## src/rtl/not_arb_pkg.sv

```systemverilog
// not_arb_pkg: shared types and constants for the round-robin inverter arbiter.
// Revision: 1.0
`default_nettype none

package not_arb_pkg;

  typedef enum logic [0:0] {
    IDLE = 1'b0,
    RUN  = 1'b1
  } state_t;

  localparam int N_REQ_DEF = 4;
  localparam int ID_W_DEF  = 2;
  localparam int OPCNT_W   = 16;

endpackage

`default_nettype wire

```

## src/rtl/not_unit.sv

```systemverilog
// not_unit: registered inverter; captures operand and owner id on load, result one cycle later.
// Revision: 1.0
`default_nettype none

module not_unit
  import not_arb_pkg::*;
#(
  parameter int ID_W = ID_W_DEF
) (
  input  logic            clock,
  input  logic            reset,
  input  logic            load,
  input  logic            a,
  input  logic [ID_W-1:0] id,
  output logic            y,
  output logic [ID_W-1:0] id_q,
  output logic            valid_q
);

  always_ff @(posedge clock) begin
    if (!reset) begin
      valid_q <= 1'b0;
      y       <= 1'b0;
      id_q    <= '0;
    end else begin
      valid_q <= load;
      if (load) begin
        y    <= ~a;
        id_q <= id;
      end
    end
  end

endmodule

`default_nettype wire

```

## src/rtl/not_arbiter.sv

```systemverilog
// not_arbiter: round-robin arbiter sharing one registered inverter among N_REQ requesters.
// Optional op_count statistics output enabled by macro NOT_ARBITER_STATS_EN. Revision: 1.0
`default_nettype none

module not_arbiter
  import not_arb_pkg::*;
#(
  parameter int N_REQ = N_REQ_DEF,
  parameter int ID_W  = ID_W_DEF
) (
  input  logic             clock,
  input  logic             reset,
  input  logic [N_REQ-1:0] req,
  input  logic [N_REQ-1:0] a_in,
  output logic [N_REQ-1:0] gnt,
  output logic             rsp_valid,
  output logic [ID_W-1:0]  rsp_id,
  output logic             rsp_y,
  output logic             busy
`ifdef NOT_ARBITER_STATS_EN
  ,
  output logic [OPCNT_W-1:0] op_count
`endif
);

  state_t           r_state;
  state_t           w_state_nxt;
  logic [ID_W-1:0]  r_ptr;
  logic [ID_W-1:0]  w_ptr_nxt;
  logic [ID_W-1:0]  w_idx;
  logic             w_found;
  logic             w_a_sel;
  logic [N_REQ-1:0] w_gnt;

  // Two passes: indices at/above the pointer first, then the wrapped-around lower ones.
  always_comb begin
    w_gnt   = '0;
    w_found = 1'b0;
    w_idx   = '0;
    w_a_sel = 1'b0;
    if (reset) begin
      for (int i = 0; i < N_REQ; i++) begin
        if (!w_found && req[i] && (ID_W'(i) >= r_ptr)) begin
          w_found  = 1'b1;
          w_idx    = ID_W'(i);
          w_a_sel  = a_in[i];
          w_gnt[i] = 1'b1;
        end
      end
      for (int i = 0; i < N_REQ; i++) begin
        if (!w_found && req[i]) begin
          w_found  = 1'b1;
          w_idx    = ID_W'(i);
          w_a_sel  = a_in[i];
          w_gnt[i] = 1'b1;
        end
      end
    end
  end

  always_comb begin
    w_ptr_nxt = r_ptr;
    if (w_found) begin
      if (w_idx == ID_W'(N_REQ - 1)) begin
        w_ptr_nxt = '0;
      end else begin
        w_ptr_nxt = w_idx + ID_W'(1);
      end
    end
  end

  always_comb begin
    w_state_nxt = r_state;
    case (r_state)
      IDLE:    if (|req)  w_state_nxt = RUN;
      RUN:     if (!(|req)) w_state_nxt = IDLE;
      default: w_state_nxt = IDLE;
    endcase
  end

  always_ff @(posedge clock) begin
    if (!reset) begin
      r_state <= IDLE;
      r_ptr   <= '0;
    end else begin
      r_state <= w_state_nxt;
      r_ptr   <= w_ptr_nxt;
    end
  end

  not_unit #(
    .ID_W (ID_W)
  ) u_not_unit (
    .clock   (clock),
    .reset   (reset),
    .load    (w_found),
    .a       (w_a_sel),
    .id      (w_idx),
    .y       (rsp_y),
    .id_q    (rsp_id),
    .valid_q (rsp_valid)
  );

  assign gnt  = w_gnt;
  assign busy = (r_state == RUN);

`ifdef NOT_ARBITER_STATS_EN
  logic [OPCNT_W-1:0] r_op_count;

  always_ff @(posedge clock) begin
    if (!reset) begin
      r_op_count <= '0;
    end else if (rsp_valid && (r_op_count != {OPCNT_W{1'b1}})) begin
      r_op_count <= r_op_count + OPCNT_W'(1);
    end
  end

  assign op_count = r_op_count;
`endif

endmodule

`default_nettype wire

```

## config.mk

```make
export PLATFORM = asap7
export DESIGN_NAME = not_arbiter
export DESIGN_NICKNAME = d
export VERILOG_FILES = /design/src/rtl/not_arb_pkg.sv /design/src/rtl/not_unit.sv /design/src/rtl/not_arbiter.sv
export SDC_FILE = /design/constraint.sdc
export NUM_CORES = 1
export LEC_CHECK = 0
export BUFFER_PORTS_ARGS = -buffer_cell BUFx2_ASAP7_75t_R
export CAP_MARGIN = 0
export CORE_MARGIN = 1.2
export CORE_UTILIZATION = 44
export CORNER = TC
export DETAILED_ROUTE_END_ITERATION = 16
export GPL_TIMING_DRIVEN = 1
export HOLD_SLACK_MARGIN = 10.0
export PLACE_DENSITY_LB_ADDON = 0.15
export SLEW_MARGIN = 20
export SYNTH_ARGS = -nofsm -noshare
export SYNTH_HDL_FRONTEND = slang
export SYNTH_SLANG_ARGS = --single-unit
export TNS_END_PERCENT = 5
```

## constraint.sdc

```tcl
# times in ps, capacitances in fF
create_clock -name clock -period 220 [get_ports clock]
set_clock_uncertainty 20 [all_clocks]
set_input_delay 11 -clock clock [delete_from_list [all_inputs] [get_ports clock]]
set_output_delay 11 -clock clock [all_outputs]
set_load 0.5 [all_outputs]
```

=== Word level (Yosys, flattened, before mapping) ===
Cells that the tools add are included.

* Bits in registers: 7
* Output and inout port bits: 9

* Mux-type cells: 43
* Add/subtract/negate cells: 1
* Reductions and logical operators: 18
* Order comparisons: 3
* Bitwise gates (word level): 1
* Equal/unequal tests: 1

{| class="wikitable"
|+ Operator list
! cell !! count
|-
| two-way mux 1 bit || 34
|-
| two-way mux 2 bit || 8
|-
| logical AND 1 bit || 10
|-
| logical NOT 1 bit || 7
|-
| >= comparator 1 x 2 -> 1 bit (first input constant) || 2
|-
| two-way mux 4 bit || 1
|-
| OR reduction 4 bit || 1
|-
| adder 2 x 1 -> 2 bit (second input constant) || 1
|-
| == test 2 bit (second input constant) || 1
|-
| >= comparator 2 bit (first input constant) || 1
|-
| inverter 1 bit || 1
|}

=== Longest topological paths before layout ===
Gate-level depths: netlist (run 1).

* Depth in word-level cells: 36
* Gate-level depth with buffers: 6
* Gate-level depth less buffers: 5

=== Cells and area by module ===
Synthesis (run 1) repeated with hierarchy kept, for this count alone.

* Cells, all modules: 62
* Area total of the unflattened synthesis: 7.290 um^2

{| class="wikitable"
|+ Modules (own cells, without submodules)
! module !! area each (um^2) !! cells an instance !! instances
|-
| not_arbiter || 4.957 || 44 || 1
|-
| not_unit || 2.333 || 18 || 1
|}

=== Least setup slack after synthesis (run 1) ===
OpenSTA, ideal clock, no wires.

* Path kind: flip-flop to flip-flop
* From: register r_ptr[1]
* To: register u_not_unit.y
* Clock period less this slack: 215.6 ps
* Arrival: 175.2 ps
* Cell stages (with the launch flop): 7
* Setup slack: 4.4 ps
* Cells stage by stage: DFFHQNx1 > BUFx6f > OA22x2 > NOR2x1 > OA211x2 > AOI21x1 > AO32x1

* Cells in the longest elaborated chain, start to end: 35

{| class="wikitable"
|+ RTL lines
! item !! RTL line !! text
|-
| from (decl) || not_arbiter.sv:28 || <nowiki>logic [ID_W-1:0] r_ptr;</nowiki>
|-
| from (signal assigned) || not_arbiter.sv:87 || <nowiki>r_ptr <= w_ptr_nxt;</nowiki>
|-
| >= comparator 1 x 2 -> 1 bit || not_arbiter.sv:43 || <nowiki>if (!w_found && req[i] && (ID_W'(i) >= r_ptr)) begin</nowiki>
|-
| logical AND 1 bit || not_arbiter.sv:43 ||
|-
| two-way mux 1 bit || not_arbiter.sv:43 ||
|-
| two-way mux 1 bit || not_arbiter.sv:41 || <nowiki>if (reset) begin</nowiki>
|-
| logical NOT 1 bit || not_arbiter.sv:43 ||
|-
| logical AND 1 bit (2 in series) || not_arbiter.sv:43 ||
|-
| two-way mux 1 bit || not_arbiter.sv:43 ||
|-
| two-way mux 1 bit || not_arbiter.sv:41 ||
|-
| (+18 left out) || - ||
|-
| logical AND 1 bit || not_arbiter.sv:51 || <nowiki>if (!w_found && req[i]) begin</nowiki>
|-
| two-way mux 1 bit || not_arbiter.sv:51 ||
|-
| two-way mux 1 bit || not_arbiter.sv:41 ||
|-
| logical NOT 1 bit || not_arbiter.sv:51 ||
|-
| logical AND 1 bit || not_arbiter.sv:51 ||
|-
| two-way mux 1 bit || not_arbiter.sv:51 ||
|-
| two-way mux 1 bit || not_arbiter.sv:41 ||
|-
| inverter 1 bit || not_unit.sv:28 || <nowiki>y <= ~a;</nowiki>
|-
| to (signal assigned) || not_unit.sv:28 ||
|-
| to (decl) || not_unit.sv:15 || <nowiki>output logic y,</nowiki>
|}

Parallel ways exist; a longest one is shown, timed or not. The select of a mux whose other input is x is not followed.
A chain may end at the register's enable or synchronous reset.

=== Worst setup path after layout (run 1) ===
* From: register r_ptr[1]
* To: output gnt[1]

* Cells in the longest elaborated chain, start to end: 26

{| class="wikitable"
|+ RTL lines
! item !! RTL line !! text
|-
| >= comparator 1 x 2 -> 1 bit || not_arbiter.sv:43 ||
|-
| logical AND 1 bit || not_arbiter.sv:43 ||
|-
| two-way mux 1 bit || not_arbiter.sv:43 ||
|-
| two-way mux 1 bit || not_arbiter.sv:41 ||
|-
| logical NOT 1 bit || not_arbiter.sv:43 ||
|-
| logical AND 1 bit (2 in series) || not_arbiter.sv:43 ||
|-
| two-way mux 1 bit || not_arbiter.sv:43 ||
|-
| two-way mux 1 bit || not_arbiter.sv:41 ||
|-
| (+9 left out) || - ||
|-
| logical NOT 1 bit || not_arbiter.sv:51 ||
|-
| logical AND 1 bit || not_arbiter.sv:51 ||
|-
| two-way mux 1 bit || not_arbiter.sv:51 ||
|-
| two-way mux 1 bit || not_arbiter.sv:41 ||
|-
| logical NOT 1 bit || not_arbiter.sv:51 ||
|-
| logical AND 1 bit || not_arbiter.sv:51 ||
|-
| two-way mux 1 bit * || not_arbiter.sv:51 ||
|-
| two-way mux 4 bit * || not_arbiter.sv:41 ||
|-
| to (decl) || not_arbiter.sv:15 || <nowiki>output logic [N_REQ-1:0] gnt,</nowiki>
|}

Every way passes the cells marked *; elsewhere a longest branch is shown, timed or not. The select of a mux whose other input is x is not followed.

==> results by group, run 1 <==
Global routing
  – Largest net degree at the start of global routing: 11
  – First-pass GRT wire length: 267 um
  – GR Util All Layers: 0.0500
  – Total gr overflow: 0
  – Vias in the first global route: 684

Synthesis
  – Post-synthesis sequential area ratio: 0.275
  – Primary FF master, synth: DFFHQNx1
  – Mapped Nets: 75
  – Dominant cell type by area after synthesis: DFFHQNx1
  – Top area cells in the synthesized netlist: DFFHQNx1 27%, OA21x2 11%, AND2x2 7.1%
  – Yosys reg bits: 7
  – Synth Warn #: 1
  – Mapped Avg Cell Area: 0.114 um2
  – FFs w/ async S/R, synth: 0
  – Netlist cell types: 21
  – Synth cell count leaders: 11 x INVx1, 8 x OA21x2, 7 x DFFHQNx1, 6 x AND2x2, 4 x NOR2x1
  – Yosys top cell area share: 0.275
  – Most frequent cell after synthesis: INVx1
  – Mapped Area: 7.44 um2
  – Cells after Synth: 65

Timing
  – Final max-slew violation count: 0
  – F_max: 4070 MHz
  – Slew at the pin closest to its max-slew limit: 40.3 ps
  – PnR worst setup slack: -25.9 ps
  – Endpoints failing setup: 6
  – Minimum clock period: 246 ps
  – Slew margin rel.: 0.874
  – Final Cycle Share: 1.12
  – RSZ-0062 raised after global routing: yes
  – Fin. Hold Viols: 0

CTS
  – Clk buf depth: 2
  – Root Driver: BUFx2
  – Clock Pin Slew Worst Setup and Hold Paths: 16 ps
  – Clock latency on the worst-skew pair: 38 ps
  – CTS tree: done
  – CTS Sinks: 7
  – CTS Buf Count: 3
  – H-tree depth: 1

Detailed routing
  – DRC: 0
  – DR iter-0 viols: 3
  – Post-route ant nets: 0
  – Final Routed Wirelength: 150 um
  – Drt via density: 5.37
  – Via count: 650
  – WL/cell: 1.24 um
  – DRT Pass-1 Iters: 2

Power and ir drop
  – Register share of total power: 0.361
  – Pwr/cell area: 11700 mW/mm2
  – Net switching power: 0.0351 mW
  – Comb pwr share: 0.366
  – Share of total power in the clock network: 0.274
  – P_int: 0.0852 mW
  – Sw Ratio: 0.292
  – VDD IR max: 2.75 mV
  – Total power: 0.120 mW
  – Leak: 8.80 nW

Worst setup path
  – FF-to-FF path depth: 7
  – Slowest cell on the critical path: DFFHQNx1
  – Setup crit start kind: flop
  – Max incr delay on CP: 54 ps
  – R2R Path Start: r_ptr[1]
  – R2R Setup Slk: -10 ps
  – Beginning of the critical path: r_ptr[1]
  – CP endpoint kind: primary output
  – Crit path kind: reg2out
  – Crit path to: gnt[1]
  – FF-to-FF End: u_not_unit.y
  – Worst Path Max Fanout: 8
  – Worst endpoint data arrival time: 215 ps
  – Worst path cell trace: BUFx6f > INVx3 > AO21x1 > AO21x2 > INVx2 > AND2x2 > BUFx3
  – Critical Path RT: 189 ps

Floorplanning
  – Die Span X: 6.51 um
  – Core ar.: 15.3 um2
  – FP Rows: 14
  – Die span in y: 6.51 um
  – Full die area: 42.4 um2
  – Ports: 19
  – Initial Util: 0.486

Cells and area
  – Final core utilization: 0.670
  – Growth of design area from synthesis to finish: 38.0%
  – Diodes inserted: 0
  – Share of cells above drive strength 1: 0.624
  – # nets final: 104

Job
  – Max Cap Viol: 0

Min path
  – Hold Path Depth: 3
  – Hold crit path type: in2reg

Placed design
  – Routability Congestion: 0.464
  – DP HPWL: 114 um
  – PortBufs: 18

Outcome
  – Failing checks: negative setup slack
  – Status: complete, but fails checks
## area by class of cell
cell class,instances,area [um2]
multi-input cells,41,4.29
repair buffers,29,2.26
clock buffers,4,0.292
well taps,28,0.816
inverters,12,0.569
flip-flops and latches,7,2.04
fillers,99,5.04
## cells by family (layout without fill, tap and decap cells)
group	count (synthesis)	in the layout	share of synthesized area
and+or+nand+nor	17	17	0.216
AOI/OAI and AO/OA	24	24	0.357
buffers and inverters	17	45	0.153
DFF	7	7	0.275
## state kept, by name, summed over array words and instances (netlist names)
signal / flops
u_not_unit.id_q: 2
u_not_unit.valid_q: 1
u_not_unit.y: 1
busy: 1
r_ptr: 2
## per-stage QoR
stage          TNS (ps)  instances  worst slack (ps)  hold slack [ps]  cell area (um2)
2_1_floorplan         0         65              4.39            -2.86             7.44
3_3_place_gp      -1.34        108            -0.914             28.6             9.20
3_5_place_dp      -7.22        108             -4.97             28.9             9.20
4_1_cts           -99.8        121             -25.9             14.0             10.3
5_1_grt            -155        121             -35.1             13.6             10.3
6_report           -103        121             -25.9             14.0             10.3
## critical path: cells and delay by family (launching register included)
family | cells | cell delay (ps)
AND/OR/NAND/NOR | 1 | 19
flip-flops | 1 | 54
AO/OA/AOI/OAI | 2 | 46
buffers and inverters | 4 | 56
## metal layers
layer	up-vias	routed length, um	track usage
M1	272	-	-
M3	35	69	0.0943
M6	0	0	0
M4	13	13	0.0180
M2	330	54	0.0957
M7	-	0	0
M5	0	13	0.0390
## repair_timing
item                                    in CTS  in global routing
resized for setup                            5                  0
endpoints found under the setup margin       5                  7
setup buffers                                3                  0
hold buffers                                 6                  0
endpoints found under the hold margin        7                  0
pin swaps                                    1                  1
## cells in the final DEF (no fill, tap or decap)
cell type | Yosys | routed
AO22x1 | 2 | 1
INVx2 | 1 | 1
DFFHQNx1 | 7 | 7
BUFx2 | 1 | 27
OAI21x1 | 3 | 3
OA21x2 | 8 | 8
AND4x2 | 1 | 1
AO21x1 | 3 | 2
AO21x2 | 0 | 1
INVx1 | 11 | 10
AO32x1 | 1 | 1
OA211x2 | 3 | 3
OA22x2 | 1 | 1
INVx3 | 0 | 1
NOR2x1 | 4 | 4
AND3x1 | 3 | 3
OR4x2 | 1 | 1
BUFx3 | 1 | 5
AO22x2 | 0 | 1
AND2x4 | 1 | 1
BUFx6f | 3 | 1
AOI21x1 | 3 | 3
AND2x2 | 6 | 6
NAND2x1 | 1 | 1
## worst min path at each step
stage               slack (ps)            to    start
finish                      14      r_ptr[1]   req[2]
global route                14      r_ptr[1]   req[2]
CTS                         14  u_not_unit.y   req[0]
detailed placement          29  u_not_unit.y  a_in[3]
global placement            29  u_not_unit.y  a_in[3]
floorplan                   -3          busy    reset
## power groups by stage
| stage | clock network [mW] | logic [mW] | registers, mW |
|---|---|---|---|
| floorplan | 0 | 0.0299 | 0.0448 |
| global placement | 0 | 0.0382 | 0.0448 |
| detailed placement | 0 | 0.0382 | 0.0449 |
| CTS | 0.0329 | 0.0442 | 0.0434 |
| global route | 0.0354 | 0.0466 | 0.0436 |
| finish | 0.0329 | 0.0440 | 0.0434 |
Note: power is estimated with default switching activity, not from simulation.
==> run 2, diff against run 1 <==
- HOLD_SLACK_MARGIN: 10.0 -> 12.0
- SETUP_SLACK_MARGIN: unset -> 50.0
==> results by group, run 2 (synthesis results as in run 1) <==
Worst setup path
  – FF-to-FF End: u_not_unit.y
  – Beginning of the critical path: r_ptr[1]
  – Setup crit start kind: flop
  – R2R Setup Slk: -10 ps
  – Worst Path Max Fanout: 8
  – CP endpoint kind: primary output
  – FF-to-FF path depth: 7
  – Crit path to: gnt[1]
  – R2R Path Start: r_ptr[1]
  – Crit path kind: reg2out
  – Worst endpoint data arrival time: 215 ps
  – Critical Path RT: 189 ps

Timing
  – Endpoints failing setup: 6
  – Final max-slew violation count: 0
  – Final Cycle Share: 1.12
  – Slew margin rel.: 0.873
  – Fin. Hold Viols: 0
  – RSZ-0062 raised after global routing: yes
  – Slew at the pin closest to its max-slew limit: 40.5 ps
  – PnR worst setup slack: -25.8 ps
  – Total negative slack: -102 ps
  – F_max: 4070 MHz
  – Minimum clock period: 246 ps

CTS
  – Root Driver: BUFx2
  – Clock latency on the worst-skew pair: 38 ps
  – H-tree depth: 1
  – Clock Pin Slew Worst Setup and Hold Paths: 16 ps
  – CTS Sinks: 7
  – CTS Buf Count: 3
  – Clk buf depth: 2
  – CTS tree: done

Global routing
  – Largest net degree at the start of global routing: 11
  – GR Util All Layers: 0.0500
  – M3 usage: 0.0943
  – M2 GRT Util: 0.0957
  – Total gr overflow: 0
  – First-pass GRT wire length: 267 um
  – Vias in the first global route: 685
  – Global routing's busiest layer: M2
  – M4 Use GR: 0.0180

Placed design
  – Place WS: -4.97 ps
  – DP HPWL: 114 um
  – Placed cells: 108
  – PortBufs: 18
  – Routability Congestion: 0.464

Floorplanning
  – FP Rows: 14
  – Full die area: 42.4 um2
  – Initial Util: 0.486
  – Die span in y: 6.51 um
  – Die Span X: 6.51 um
  – Ports: 19
  – Core ar.: 15.3 um2

Power and ir drop
  – P_int: 0.0852 mW
  – Total power: 0.120 mW
  – Share of total power in the clock network: 0.274
  – Pwr/cell area: 11700 mW/mm2
  – Sw Ratio: 0.292
  – Net switching power: 0.0351 mW
  – Register share of total power: 0.361
  – VDD IR max: 2.75 mV
  – Comb pwr share: 0.366
  – Leak: 8.80 nW

Detailed routing
  – Via count: 646
  – DRT Pass-1 Iters: 2
  – Post-route ant nets: 0
  – Final Routed Wirelength: 150 um
  – WL/cell: 1.24 um
  – DRC: 0
  – Drt via density: 5.34
  – DR iter-0 viols: 8

Cells and area
  – # nets final: 104
  – Area of the multi-input gates: 4.29 um2
  – Most common cell after layout, fill and taps aside: BUFx2
  – Diodes inserted: 0
  – Share of cells above drive strength 1: 0.624
  – Fin cells: 121
  – Final core utilization: 0.670
  – Growth of design area from synthesis to finish: 38.0%
  – Commonest cells after routing, fill and taps aside: 27 x BUFx2, 10 x INVx1, 8 x OA21x2, 7 x DFFHQNx1, 6 x AND2x2
  – Biggest regs: r_ptr x2, u_not_unit.id_q x2
  – Fill cells: 99
  – Sequential cell area: 2.04 um2

Outcome
  – Status: complete, but fails checks
  – Failing checks: negative setup slack

Job
  – Max Cap Viol: 0

Min path
  – Hold crit path type: in2reg
==> run 2: what timing repair did <==
| item | CTS | global route |
|---|---|---|
| hold endpoints to repair | 7 | 0 |
| pin swaps | 1 | 2 |
| gates resized for setup | 5 | 0 |
| endpoints found under the setup margin | 9 | 9 |
| hold buffers | 6 | 0 |
| setup buffers | 3 | 0 |
==> run 2: worst min-delay path by stage <==
stage | cells after the start | start | end | slack, ps
after global placement | 3 | a_in[3] | u_not_unit.y | 29
final | 3 | req[2] | r_ptr[1] | 14
after global routing | 3 | req[2] | r_ptr[1] | 13
after CTS | 4 | req[0] | u_not_unit.y | 14
after floorplan | 1 | reset | busy | -3
after detailed placement | 3 | a_in[3] | u_not_unit.y | 29
==> run 2: metal layers <==
| metal | wire (um) | share of wire | up-vias |
|---|---|---|---|
| M1 | - | - | 272 |
| M2 | 54 | 0.36 | 325 |
| M3 | 68 | 0.45 | 36 |
| M4 | 13 | 0.087 | 13 |
| M5 | 13 | 0.087 | 0 |
| M6 | 0 | 0 | 0 |
| M7 | 0 | 0 | - |
==> run 2: through the flow <==
stage | instance area [um2] | hold WS, ps
after floorplan | 7.44 | -2.86
after global placement | 9.20 | 28.6
after detailed placement | 9.20 | 28.9
after CTS | 10.3 | 14.0
after global routing | 10.3 | 13.3
final | 10.3 | 14.0
==> run 2: power groups by stage <==
stage	Sequential (mW)	Combinational, mW	Clock [mW]
finish	0.0434	0.0440	0.0329
global route	0.0436	0.0466	0.0354
CTS	0.0434	0.0442	0.0329
detailed placement	0.0449	0.0382	0
global placement	0.0448	0.0382	0
floorplan	0.0448	0.0299	0
==> run 2: final cells by class <==
cell class	count	share of cell area
Clock buffer	4	0.0284
Timing Repair Buffer	29	0.220
Tap cell	28	0.0795
Sequential cell	7	0.199
Multi-Input combinational cell	41	0.418
Inverter	12	0.0554
==> run 2: critical path, stage by stage, from the launching register on <==
cell and delay (ps):
DFFHQNx1 54, BUFx6f 25, INVx3 7, AO21x1 20, AO21x2 26, INVx2 9
AND2x2 19, BUFx3 15
==> run 3, diff against run 2 <==
- PLACE_DENSITY: unset -> 0.81
- PLACE_DENSITY_LB_ADDON: 0.15 -> unset
==> results by group, run 3 (synthesis results as in run 1) <==
Outcome
  – Status: complete, but fails checks
  – Failing checks: negative setup slack

Global routing
  – GR Util All Layers: 0.0451
  – Vias in the first global route: 631
  – First-pass GRT wire length: 247 um
  – Largest net degree at the start of global routing: 11
  – Total gr overflow: 0

Cells and area
  – Growth of design area from synthesis to finish: 38.0%
  – Fill cells: 105
  – Post-route cell area: 10.3 um2
  – Fin cells: 121
  – Most common cell after layout, fill and taps aside: BUFx2
  – Share of cells above drive strength 1: 0.624
  – Biggest regs: r_ptr x2, u_not_unit.id_q x2
  – Final core utilization: 0.670
  – # nets final: 104
  – Commonest cells after routing, fill and taps aside: 27 x BUFx2, 10 x INVx1, 8 x OA21x2, 7 x DFFHQNx1, 6 x AND2x2
  – Diodes inserted: 0

Worst setup path
  – Worst endpoint data arrival time: 215 ps
  – Crit path kind: reg2out
  – Beginning of the critical path: r_ptr[1]
  – Setup crit start kind: flop
  – Worst Path Max Fanout: 8
  – CP endpoint kind: primary output
  – Critical Path RT: 189 ps
  – R2R Path Start: r_ptr[1]

Placed design
  – DP HPWL: 112 um
  – Placed Area: 9.20 um2
  – Routability Congestion: 0.474
  – Placed cells: 108
  – PortBufs: 18

Floorplanning
  – FP Rows: 14
  – Core ar.: 15.3 um2
  – Ports: 19
  – Die Span X: 6.51 um
  – Die span in y: 6.51 um
  – Initial Util: 0.486
  – Full die area: 42.4 um2

Detailed routing
  – DR iter-0 viols: 14
  – Drt via density: 5.31
  – Routed wl M3: 60 um
  – Wl on M2: 53 um
  – DRC: 0
  – DRT Pass-1 Iters: 2
  – M4 wire length: 14 um
  – Top Metal Used: M5
  – WL/cell: 1.15 um
  – Post-route ant nets: 0
  – Via count: 643
  – Final Routed Wirelength: 139 um

Power and ir drop
  – Total power: 0.120 mW
  – Register share of total power: 0.363
  – P_int: 0.0853 mW
  – Leak: 8.80 nW
  – VDD IR max: 2.98 mV
  – Net switching power: 0.0344 mW
  – Share of total power in the clock network: 0.271
  – Pwr/cell area: 11700 mW/mm2
  – Comb pwr share: 0.367
  – Sw Ratio: 0.288

Timing
  – F_max: 4060 MHz
  – Endpoints failing setup: 7
  – Slew margin rel.: 0.870
  – PnR worst setup slack: -26.1 ps
  – Final max-slew violation count: 0
  – Final Cycle Share: 1.12
  – RSZ-0062 raised after global routing: yes
  – Minimum clock period: 246 ps
  – Fin. Hold Viols: 0
  – Slew at the pin closest to its max-slew limit: 41.7 ps
  – Worst hold slack: 14.2 ps

CTS
  – Root Driver: BUFx2
  – Clk buf depth: 2
  – H-tree depth: 1
  – CTS Buf Count: 3
  – CTS tree: done
  – Clock latency on the worst-skew pair: 37 ps
  – CTS Sinks: 7
  – Clock Pin Slew Worst Setup and Hold Paths: 16 ps

Job
  – Max Cap Viol: 0

Min path
  – Hold Path Origin: req[0]
  – Hold crit path type: in2reg
## run 3: cell counts in the layout (fill, tap and decap cells not counted)
No cell type changed its count.
## run 3: layout make-up
cell class              instances  area [um2]  area share
repair buffers                 29        2.26       0.220
multi-input cells              41        4.29       0.418
inverters                      12       0.569      0.0554
clock buffers                   4       0.292      0.0284
flip-flops and latches          7        2.04       0.199
well taps                      28       0.816      0.0795
## run 3: worst paths after layout
kind	end	slack, ps	cells past startpoint
setup / recovery	gnt[1]	-26	7
setup reg to reg	u_not_unit.y	-12	7
hold / removal	u_not_unit.y	14	4
hold reg to reg	u_not_unit.y	62	3
## run 3: routing by layer
layer | up-vias | track usage
M1 | 272 | -
M2 | 323 | 0.0946
M3 | 35 | 0.0814
M4 | 13 | 0.0140
M5 | 0 | 0.0328
M6 | 0 | 0
M7 | - | 0
## run 3: what timing repair did
| action | CTS | global route |
|---|---|---|
| endpoints found under the hold margin | 7 | 0 |
| pin swaps | 4 | 1 |
| setup endpoints to repair | 9 | 9 |
| setup buffers | 3 | 0 |
| hold buffers | 6 | 0 |
| gates resized for setup | 5 | 0 |
## run 3: stage by stage
| stage | setup WS (ps) | setup TNS, ps |
|---|---|---|
| after global routing | -34.5 | -147 |
| after floorplan | 4.39 | 0 |
| after detailed placement | -3.20 | -5.00 |
| final | -26.1 | -102 |
| after global placement | -0.0624 | -0.0624 |
| after CTS | -25.2 | -96.7 |
## run 3: power by group through the flow
| stage | Sequential [mW] | Combinational (mW) | Clock (mW) |
|---|---|---|---|
| final | 0.0434 | 0.0439 | 0.0324 |
| after global routing | 0.0435 | 0.0464 | 0.0354 |
| after CTS | 0.0434 | 0.0441 | 0.0329 |
| after detailed placement | 0.0449 | 0.0382 | 0 |
| after global placement | 0.0447 | 0.0379 | 0 |
| after floorplan | 0.0448 | 0.0299 | 0 |
## run 3: worst max-delay path, stage by stage (launching register included)
cell and delay, ps:
DFFHQNx1 54, BUFx6f 24, INVx3 7, AO21x1 20
AO21x2 27, INVx2 9, AND2x2 19, BUFx3 15
